File: src/rtl/simple_unit_with_param_hs_pipe.sv
// Parametrised valid/ready register pipeline: DEPTH handshaked stages from channel a to b,
// full throughput through a combinational ready chain, plus a registered occupancy count.
module simple_unit_with_param_hs_pipe #(
    parameter  int DATA_WIDTH = 2,
    parameter  int DEPTH      = 2,
    localparam int CNT_WIDTH  = $clog2(DEPTH + 1)
) (
    input  logic                  clk,
    input  logic                  rst,
    input  logic [DATA_WIDTH-1:0] a_data,
    input  logic                  a_vld,
    output logic                  a_rd,
    output logic [DATA_WIDTH-1:0] b_data,
    output logic                  b_vld,
    input  logic                  b_rd,
    output logic [CNT_WIDTH-1:0]  occupancy
);

    if (DEPTH < 1 || DEPTH > 16) begin : g_bad_depth
        $error("simple_unit_with_param_hs_pipe: DEPTH must be in 1..16");
    end
    if (DATA_WIDTH < 1) begin : g_bad_width
        $error("simple_unit_with_param_hs_pipe: DATA_WIDTH must be >= 1");
    end

    logic [DEPTH-1:0]      vld_q, vld_d;
    logic [DATA_WIDTH-1:0] data_q [DEPTH];
    logic [DATA_WIDTH-1:0] data_d [DEPTH];
    logic [DEPTH-1:0]      src_vld;
    logic [DATA_WIDTH-1:0] src_data [DEPTH];
    logic [DEPTH-1:0]      rdy;
    logic [CNT_WIDTH-1:0]  occ_q, occ_d;
    logic                  a_fire;
    logic                  b_fire;

    // Each stage is fed from the stage before it; stage 0 is fed from channel a.
    for (genvar g = 0; g < DEPTH; g++) begin : g_src
        if (g == 0) begin : g_head
            assign src_vld[g]  = a_vld;
            assign src_data[g] = a_data;
        end else begin : g_body
            assign src_vld[g]  = vld_q[g-1];
            assign src_data[g] = data_q[g-1];
        end
    end

    // A stage can load when it or any stage downstream of it has a hole, or the sink takes
    // a word. Built as a running OR from the output end so no bit of rdy reads another.
    always_comb begin
        logic acc;
        // NOTE: blocking '=' in combinational logic so acc carries its new value to the
        // next loop iteration; '<=' is only ever used for flops.
        acc = b_rd;
        rdy = '0;
        for (int i = DEPTH - 1; i >= 0; i--) begin
            acc    = acc || !vld_q[i];
            rdy[i] = acc;
        end
    end

    // NOTE: every output of this block is given its hold value first, so a stage that is
    // not ready keeps its contents and no latch is inferred.
    always_comb begin
        vld_d  = vld_q;
        data_d = data_q;
        for (int i = 0; i < DEPTH; i++) begin
            if (rdy[i]) begin
                vld_d[i]  = src_vld[i];
                data_d[i] = src_data[i];
            end
        end
    end

    assign a_fire = a_vld && rdy[0];
    assign b_fire = vld_q[DEPTH-1] && b_rd;

    always_comb begin
        occ_d = occ_q;
        if (a_fire && !b_fire) begin
            occ_d = occ_q + 1'b1;
        end else if (b_fire && !a_fire) begin
            occ_d = occ_q - 1'b1;
        end
    end

    always_ff @(posedge clk) begin
        if (rst) begin
            vld_q <= '0;
            occ_q <= '0;
            // NOTE: the data registers are cleared as well, so b_data reads zero after
            // reset instead of leaking a discarded word.
            for (int i = 0; i < DEPTH; i++) begin
                data_q[i] <= '0;
            end
        end else begin
            // NOTE: non-blocking '<=' for every flop so all stages shift on the same edge
            // using the values from before it.
            vld_q  <= vld_d;
            data_q <= data_d;
            occ_q  <= occ_d;
        end
    end

    assign a_rd      = rdy[0];
    assign b_vld     = vld_q[DEPTH-1];
    assign b_data    = data_q[DEPTH-1];
    assign occupancy = occ_q;

    // The counter is kept separately for timing; it must always agree with the valid bits.
    occupancy_matches_valids : assert property (
        @(posedge clk) disable iff (rst) int'(occ_q) == $countones(vld_q)
    );

endmodule

File: config.mk
export PLATFORM = asap7
export DESIGN_NAME = simple_unit_with_param_hs_pipe
export DESIGN_NICKNAME = d
export VERILOG_FILES = /design/src/rtl/simple_unit_with_param_hs_pipe.sv
export SDC_FILE = /design/constraint.sdc
export NUM_CORES = 1
export LEC_CHECK = 0
export BUFFER_PORTS_ARGS = -buffer_cell BUFx4_ASAP7_75t_R
export CAP_MARGIN = 0
export CELL_PAD_IN_SITES_DETAIL_PLACEMENT = 1
export CELL_PAD_IN_SITES_GLOBAL_PLACEMENT = 2
export CORE_MARGIN = 0.75
export CORE_UTILIZATION = 30
export CORNER = BC
export CTS_BUF_LIST = BUFx4_ASAP7_75t_R
export DETAILED_ROUTE_END_ITERATION = 16
export PLACE_DENSITY = 0.82
export REMOVE_ABC_BUFFERS = 1
export SLEW_MARGIN = 5
export SYNTH_ARGS = -nofsm -noshare
export SYNTH_HDL_FRONTEND = slang
export SYNTH_SLANG_ARGS = --single-unit
File: constraint.sdc
# times in ps, capacitances in fF
create_clock -name clk -period 190 [get_ports clk]
set_clock_uncertainty 15 [all_clocks]
set_input_delay 9.5 -clock clk [delete_from_list [all_inputs] [get_ports clk]]
set_output_delay 9.5 -clock clk [all_outputs]
set_load 2 [all_outputs]
==> results of run 1 <==
[per-stage QoR]
stage / instance area [sq um] / power [uW] / worst slack (ps)
floorplan: 5.42 / 90.6 / 47.4
global placement: 7.42 / 103 / 44.2
detailed placement: 7.42 / 103 / 41.8
CTS: 8.46 / 166 / 11.7
global route: 8.46 / 170 / 5.18
finish: 8.46 / 165 / 12.7
[layer usage]
metal	GRT usage	vias up	share of wire	wire (um)
M3	0.0771	19	0.44	45
M6	0	0	0	0
M7	0	-	0	0
M4	0.0187	10	0.069	7
M1	-	188	-	-
M5	0.0324	0	0.059	6
M2	0.0928	212	0.42	43
[power groups by stage]
| stage | registers, uW | logic, uW | clock network [uW] |
|---|---|---|---|
| 2_1_floorplan | 73.9 | 16.7 | 0 |
| 3_3_place_gp | 74.3 | 28.3 | 0 |
| 3_5_place_dp | 74.4 | 28.4 | 0 |
| 4_1_cts | 72.9 | 32.8 | 60.2 |
| 5_1_grt | 73.2 | 34.6 | 62.5 |
| 6_report | 72.8 | 32.7 | 59.7 |
[placed cells by master (no fill, tap or decap), types with 3 or more instances in the layout]
| cell | instances |
|---|---|
| OR2x2 | 3 |
| BUFx2 | 10 |
| AND2x2 | 3 |
| NAND2x1 | 4 |
| AO21x1 | 4 |
| DFFHQNx1 | 8 |
| OA211x2 | 4 |
| INVx1 | 8 |
| BUFx4 | 14 |
[cells by family after synthesis]
logic type / count (synthesis) / synth area share
AOI/OAI and AO/OA: 13 / 0.270
buffers and inverters: 11 / 0.112
DFF: 8 / 0.408
and+or+nand+nor: 13 / 0.209
[Yosys cell counts (all sizes together)]
cell type / count / share of area
AND2: 3 / 0.046
AND3: 1 / 0.015
AO21: 4 / 0.061
AO22: 1 / 0.023
AOI21: 1 / 0.020
AOI211: 1 / 0.031
AOI221: 1 / 0.036
BUF: 3 / 0.051
DFFHQN: 8 / 0.41
INV: 8 / 0.061
NAND2: 4 / 0.061
NOR2: 2 / 0.041
OA21: 1 / 0.018
OA211: 4 / 0.082
OR2: 3 / 0.046
[sequential cells by signal (all words and copies together), names as in the netlist]
signal,cells
b_data,2
vld_q,2
occupancy,2
data_q,2
[what timing repair did]
item,CTS,global route
setup buffers,0,0
hold endpoints to repair,6,0
hold buffers,10,0
[critical path, delay by kind of cell, from the launching register on]
kind / cells / cell delay [ps]
simple gates: 2 / 44
buf+inv: 2 / 28
flops: 1 / 45
[final timing paths]
check                          from                        end  slack (ps)  cells after the start
max           vld_q[1]$_SDFFE_PP0P_                       a_rd          13                      4
min                            b_rd  occupancy[0]$_SDFFE_PP0P_         0.7                      4
max reg2reg   vld_q[1]$_SDFFE_PP0P_     data_q[3]$_SDFFE_PP0P_          47                      4
min reg2reg  b_data[1]$_SDFFE_PP0P_     b_data[1]$_SDFFE_PP0P_          37                      2
[cell type report]
class	count	area, sq um	share of cell area
clock buffer	3	0.306	0.0362
inverter	8	0.350	0.0414
multi-input combinational	26	2.74	0.324
sequential	8	2.33	0.276
tap	30	0.875	0.103
timing repair buffer	21	1.85	0.219
==> flow_summary.ini, run 1 <==
[global_routing]
grt_pass1_vias = 459
globalRouteOverflowTotal = 0
grt_usage = 0.0445
grt_pass1_wl_um = 186
grt_max_degree = 8

[clocking]
cts_tree = done
htree_num_levels = 1
cts.repair.resized = 0
numClockSinks = 8
clk_pin_slew_ps = 10
clock-root-buffer = BUFx4
clk_latency_ps = 34
cts.path.max_buffers = 2
numCtsBuffers = 3

[final_layout]
fillerInstances = 131
utilization = 0.483
fin_cells = 96
n_antenna_cell = 0
nets = 74
syn2layout_area_growth_pct = 48.0
drive_gt1_frac = 0.545

[place]
globalplace.congestion = 0.498
portBuffers = 11
dp.cells = 83
dp_hpwl_um = 74

[timing]
rsz0062_at_grt = no
hold_violations = 0
fin_crit_ps = 177
slew_headroom = 0.893
setup_tns_ps = 0
worst_pin_slew_ps = 34.3
report.final.slew_viol_count = 0
clock.fmax_mhz = 5640
setup_viol = 0
post-route-period-util = 0.933
hold_slack_ps = 0.661

[worst_setup_path]
cp.required_ps = 166
worst-setup-path-type = register to primary output
end_kind = primary output
crit_chain = OR2x2 > NOR2x2 > INVx1 > BUFx4
slowest_stage = DFFHQNx1
crit_path_max_fanout = 6
max_stage_delay_ps = 45
start_kind = register
arrival_ps = 153

[route]
wl_um = 102
drt_iter0_markers = 10
ant_nets = 0
route.detailed.drc = 0
routed-via-count = 429
avgViaCountPerCell = 4.47
routedWlPerCell_um = 1.06
drtPass1Iterations = 2

[pwr]
seqPwrFrac = 0.441
p_sw_uw = 38.6
p_int_uw = 127
leakage_uw = 0.00494
ir_drop_v = 0.00293
p_comb_frac = 0.198
p_sw_frac = 0.233
power_density_nw_per_um2 = 19500
clkPwrFrac = 0.362

[die]
die_x_um = 5.86
dieArea_sq_um = 34.4
ioPinCount = 12
placementRows = 15
initial_core_util = 0.327
coreArea_sq_um = 17.5
die_y_um = 5.86

[logic_synthesis]
ys_seq_area_frac = 0.408
yosysWarnings = 1
syn_inst = 45
syn_area_sq_um = 5.72
synth.distinct_cells = 17
yosys_register_bits = 8
avgSynthCellArea_sq_um = 0.127

[hold_path]
min_path_type = input port to register

[run_status]
status = complete, no violations

[job]
drv_cap = 0
No activity file was read; power rests on OpenSTA's default activity.
==> inputs of run 2 (changes only) <==
--- a/config.mk
+++ b/config.mk
@@ -14,6 +14,8 @@
 export CORNER = BC
 export CTS_BUF_LIST = BUFx4_ASAP7_75t_R
 export DETAILED_ROUTE_END_ITERATION = 16
+export GPL_TIMING_DRIVEN = 0
+export HOLD_SLACK_MARGIN = 15.0
 export PLACE_DENSITY = 0.82
 export REMOVE_ABC_BUFFERS = 1
 export SLEW_MARGIN = 5
==> run 2 against run 1 <==
Combinational power increased by 8.3%. Core utilization up 2.5 points. Cell count rose by 6.3%. Register-to-register slack worse by 15 ps. Sequential cell count stayed put. Largest cell class unchanged.
==> flow_summary.ini, run 2 (synthesis results as in run 1) <==
[worst_setup_path]
crit_path_max_fanout = 6
cp.required_ps = 166
worst-path-buf-inv = 2
worst-setup-path-type = register to primary output
crit_family = flip-flops
slowest_stage = DFFHQNx1
start_kind = register
arrival_ps = 154
max_stage_delay_ps = 45
end_kind = primary output
crit_chain = OR2x2 > NOR2x2 > INVx1 > BUFx4

[timing]
fin_crit_ps = 178
post-route-period-util = 0.937
worst_pin_slew_ps = 34.2
setup_viol = 0
clock.fmax_mhz = 5620
hold_slack_ps = 15.6
setup_tns_ps = 0
hold_violations = 0
slew_headroom = 0.893
rsz0062_at_grt = no
report.final.slew_viol_count = 0

[global_routing]
grt_usage = 0.0461
grt_pass1_vias = 486
grt-busiest-layer = M2
grt_pass1_wl_um = 195
grt_util_m3 = 0.0810
m4_usage = 0.0224
globalRouteOverflowTotal = 0
use_m2 = 0.0930
grt_max_degree = 8

[final_layout]
nets = 80
utilization = 0.508
fillerInstances = 134
syn2layout_area_growth_pct = 55.6
register_area_sq_um = 2.33
n_antenna_cell = 0
final_common_cell = BUFx2
multiInputGateArea_sq_um = 2.74
final_cell_mix = BUFx2 (16), BUFx4 (14), INVx1 (8), DFFHQNx1 (8)
drive_gt1_frac = 0.583

[die]
die_y_um = 5.86
coreArea_sq_um = 17.5
ioPinCount = 12
placementRows = 15
initial_core_util = 0.327
die_x_um = 5.86
dieArea_sq_um = 34.4

[run_status]
status = complete, no violations

[hold_path]
min_path_type = input port to register

[route]
routedWlPerCell_um = 1.06
avgViaCountPerCell = 4.49
routed-via-count = 458
drt_iter0_markers = 5
wl_um = 108
route.detailed.drc = 0
drtPass1Iterations = 2
ant_nets = 0

[clocking]
cts.path.max_buffers = 2
clock-root-buffer = BUFx4
cts.repair.resized = 0
cts_tree = done
clk_pin_slew_ps = 9
numCtsBuffers = 3
numClockSinks = 8
htree_num_levels = 1
clk_latency_ps = 34

[job]
drv_cap = 0

[place]
portBuffers = 11
globalplace.congestion = 0.481
dp_hpwl_um = 72.2

[pwr]
ir_drop_v = 0.00290
finalPower_uw = 167
leakage_uw = 0.00523
power_density_nw_per_um2 = 18800
==> run 2: changes by cell type in the layout (fill, tap and decap cells not counted) <==
| cell | previous run | this run |
|---|---|---|
| BUFx2 | 10 | 16 |
==> run 2: final cells by class <==
cell class | instances | share of cell area
inverters | 8 | 0.0393
well taps | 30 | 0.0984
flip-flops and latches | 8 | 0.262
multi-input cells | 26 | 0.308
repair buffers | 27 | 0.257
clock buffers | 3 | 0.0344
==> run 2: worst paths after layout <==
| kind | from | endpoint | slack (ps) | cells after the start |
|---|---|---|---|---|
| setup / recovery | vld_q[1]$_SDFFE_PP0P_ | a_rd | 12 | 4 |
| hold / removal | a_vld | occupancy[1]$_SDFFE_PP0P_ | 16 | 5 |
| setup reg to reg | vld_q[1]$_SDFFE_PP0P_ | data_q[2]$_SDFFE_PP0P_ | 32 | 5 |
| hold reg to reg | b_data[0]$_SDFFE_PP0P_ | b_data[0]$_SDFFE_PP0P_ | 37 | 2 |
==> run 2: per-layer routing <==
layer,vias to the layer above,wire length [um]
M6,0,0
M2,232,44
M5,0,8
M4,9,8
M7,-,0
M3,17,47
M1,200,-
==> run 2: timing repair <==
item / 4_1_cts / 5_1_grt
setup buffers: 0 / 0
endpoints found under the hold margin: 8 / 0
hold buffers: 16 / 0
==> run 2: power breakdown <==
part / switching [uW] / internal [uW] / total [uW]
Sequential: 3.90 / 68.9 / 72.8
Combinational: 13.2 / 22.2 / 35.4
Clock: 21.3 / 37.6 / 58.9
Total: 38.4 / 129 / 167
==> run 2: worst register-to-register path: cells and delay by family, from the launching register on <==
family / cells / stage delay (ps)
buffers and inverters: 1 / 14
and+or+nand+nor: 3 / 55
DFF: 1 / 45
AOI/OAI and AO/OA: 1 / 26
==> run 2: per-stage QoR <==
stage | area (sq um) | setup WS, ps | cells
2_1_floorplan | 5.42 | 47.4 | 42
3_3_place_gp | 7.42 | 41.8 | 83
3_5_place_dp | 7.42 | 41.2 | 83
4_1_cts | 8.89 | 11.7 | 102
5_1_grt | 8.89 | 5.57 | 102
6_report | 8.89 | 12.0 | 102
==> inputs of run 3 (changes only) <==
--- a/config.mk
+++ b/config.mk
@@ -5,18 +5,19 @@
 export SDC_FILE = /design/constraint.sdc
 export NUM_CORES = 1
 export LEC_CHECK = 0
+export ABC_AREA = 1
 export BUFFER_PORTS_ARGS = -buffer_cell BUFx4_ASAP7_75t_R
 export CAP_MARGIN = 0
 export CELL_PAD_IN_SITES_DETAIL_PLACEMENT = 1
 export CELL_PAD_IN_SITES_GLOBAL_PLACEMENT = 2
 export CORE_MARGIN = 0.75
-export CORE_UTILIZATION = 30
+export CORE_UTILIZATION = 34
 export CORNER = BC
 export CTS_BUF_LIST = BUFx4_ASAP7_75t_R
 export DETAILED_ROUTE_END_ITERATION = 16
 export GPL_TIMING_DRIVEN = 0
 export HOLD_SLACK_MARGIN = 15.0
-export PLACE_DENSITY = 0.82
+export PLACE_DENSITY = 0.89
 export REMOVE_ABC_BUFFERS = 1
 export SLEW_MARGIN = 5
 export SYNTH_ARGS = -nofsm -noshare
==> constraint.sdc (replaced) <==
# times in ps, capacitances in fF
create_clock -name clk -period 169 [get_ports clk]
set_clock_uncertainty 15 [all_clocks]
set_input_delay 8.45 -clock clk [delete_from_list [all_inputs] [get_ports clk]]
set_output_delay 8.45 -clock clk [all_outputs]
set_load 2 [all_outputs]
==> run 3 against run 2 <==
Synthesized cell count grew 8.9%. Cell count grew 7.8%. Clock-buffer cell count is the same. Non-clock buffer count grew 4. Largest power group unchanged.
==> flow_summary.ini, run 3 <==
[run_status]
status = complete, no violations

[timing]
setup_tns_ps = 0
report.final.slew_viol_count = 0
fin_crit_ps = 163
hold_violations = 0
rsz0062_at_grt = no
clock.fmax_mhz = 6150
hold_slack_ps = 15.9
worst_pin_slew_ps = 58.4
post-route-period-util = 0.962
slew_headroom = 0.817
setup_ws_ps = 6.48
setup_viol = 0

[logic_synthesis]
synthAdderAreaFrac = 0
yosysMostFrequentCell = INVx1
synth.distinct_cells = 16
yosysTopAreaCell = DFFHQNx1
yosys_register_bits = 8
ys_seq_area_frac = 0.372
synth_comb_area_leader = compound AO/OA/AOI/OAI gates
synth_compound_area_frac = 0.284
synth_flop_cell = DFFHQNx1
yosys.area_share.simple = 0.193
yosysTopAreaCellShare = 0.372
yosys-top-cells-count = INVx1 (10), DFFHQNx1 (8), AOI21x1 (7), OAI21x1 (5), NOR2x1 (4)
yosysWarnings = 1
syn_area_sq_um = 6.27
synth_area_leaders = DFFHQNx1 (37%), AOI21x1 (13%), OAI21x1 (9.3%)
synthXorXnorAreaFrac = 0.0256
syn_inst = 49
synth-async-reset-ratio = 0
avgSynthCellArea_sq_um = 0.128

[route]
dr_wl_m4_um = 5
route.detailed.drc = 0
drt_iter0_markers = 3
wl_um = 115
drtPass1Iterations = 2
ant_nets = 0
m3_length_um = 61
routedWlPerCell_um = 1.05
avgViaCountPerCell = 4.49
routed-via-count = 494
m2Wirelength_um = 42

[die]
die_y_um = 5.79
die_x_um = 5.79
ioPinCount = 12
placementRows = 15
dieArea_sq_um = 33.6
coreArea_sq_um = 17.3
initial_core_util = 0.363

[global_routing]
use_m2 = 0.0849
grt_usage = 0.0484
m4_usage = 0.0139
grt_util_m3 = 0.108
grt_max_degree = 8
grt_pass1_vias = 546
grt-busiest-layer = M3
globalRouteOverflowTotal = 0
grt_pass1_wl_um = 201

[final_layout]
fin_cells = 110
drive_gt1_frac = 0.513
nets = 88
fillerInstances = 125
final_common_cell = BUFx2
syn2layout_area_growth_pct = 56.1
final_cell_mix = BUFx2 (18), BUFx4 (14), INVx1 (10)
n_antenna_cell = 0

[worst_setup_path]
max_stage_delay_ps = 53
worst-setup-path-type = register to register
worst-path-buf-inv = 2
arrival_ps = 175
slowest_stage = DFFHQNx2
crit_path_max_fanout = 7
crit_chain = NOR3x1 > OAI21x1 > BUFx2 > AOI21x1 > BUFx2
crit_family = flip-flops
cp_common_cell = BUFx2
cp.required_ps = 181
start_kind = register
end_kind = register

[clocking]
cts_tree = done
numCtsBuffers = 3
numClockSinks = 8
clock-root-buffer = BUFx4
cts.path.max_buffers = 2
htree_num_levels = 1
clk_pin_slew_ps = 10
clk_latency_ps = 34

[pwr]
leakage_uw = 0.00546
power_density_nw_per_um2 = 20300
ir_drop_v = 0.00392
finalPower_uw = 198

[hold_path]
min_path_type = input port to register

[place]
globalplace.congestion = 0.461
portBuffers = 11
dp_slack_ps = 5.29
dp.cells = 87
dp_hpwl_um = 79.6

[job]
drv_cap = 0
-- run 3: cell type report --
cell class	instances	area, sq um	area share
multi-input combinational	27	3.15	0.322
clock buffer	3	0.306	0.0313
tap	30	0.875	0.0894
inverter	11	0.496	0.0507
sequential	8	2.35	0.240
timing repair buffer	31	2.61	0.267
-- run 3: cell families after synthesis --
kind of cell              Yosys count
and+or+nand+nor                    10
DFF                                 8
buffers and inverters              14
AOI/OAI and AO/OA                  16
xor gates and xnor gates            1
-- run 3: report_power, final --
| group | internal [uW] | total (uW) | switching (uW) |
|---|---|---|---|
| Sequential | 77.4 | 82.2 | 4.84 |
| Clock | 42.2 | 66.8 | 24.5 |
| Combinational | 27.2 | 49.5 | 22.3 |
| Total | 147 | 198 | 51.7 |
-- run 3: layer usage --
layer	share of wire	up-vias
M7	0	-
M6	0	0
M5	0.052	0
M4	0.043	10
M2	0.37	251
M1	-	214
M3	0.53	19
-- run 3: path summary, 6_finish.rpt --
check / startpoint / to / slack, ps / cells after the start
setup reg to reg: vld_q[1]$_SDFFE_PP0P_ / data_q[2]$_SDFFE_PP0P_ / 6 / 5
hold reg to reg: data_q[3]$_SDFFE_PP0P_ / b_data[1]$_SDFFE_PP0P_ / 24 / 1
hold / removal: b_rd / occupancy[0]$_SDFFE_PP0P_ / 16 / 6
setup / recovery: vld_q[1]$_SDFFE_PP0P_ / data_q[2]$_SDFFE_PP0P_ / 6 / 5
-- run 3: tightest hold or removal path: stages --
cell and delay [ps]:
BUFx2 10, BUFx4 19, NAND3x1 15, OAI21x1 7, OAI21x1 8, NOR2x1 6
-- run 3: repair_timing --
action                                  4_1_cts  5_1_grt
setup buffers                                 0        2
hold endpoints to repair                      8        0
endpoints found under the setup margin        1        4
hold buffers                                 18        0
gates resized for setup                       1        0
-- run 3: metrics by stage --
stage | area, sq um | util
2_1_floorplan | 5.98 | -
3_3_place_gp | 7.98 | 0.462
3_5_place_dp | 7.98 | 0.462
4_1_cts | 9.61 | 0.556
5_1_grt | 9.78 | 0.566
6_report | 9.78 | 0.566
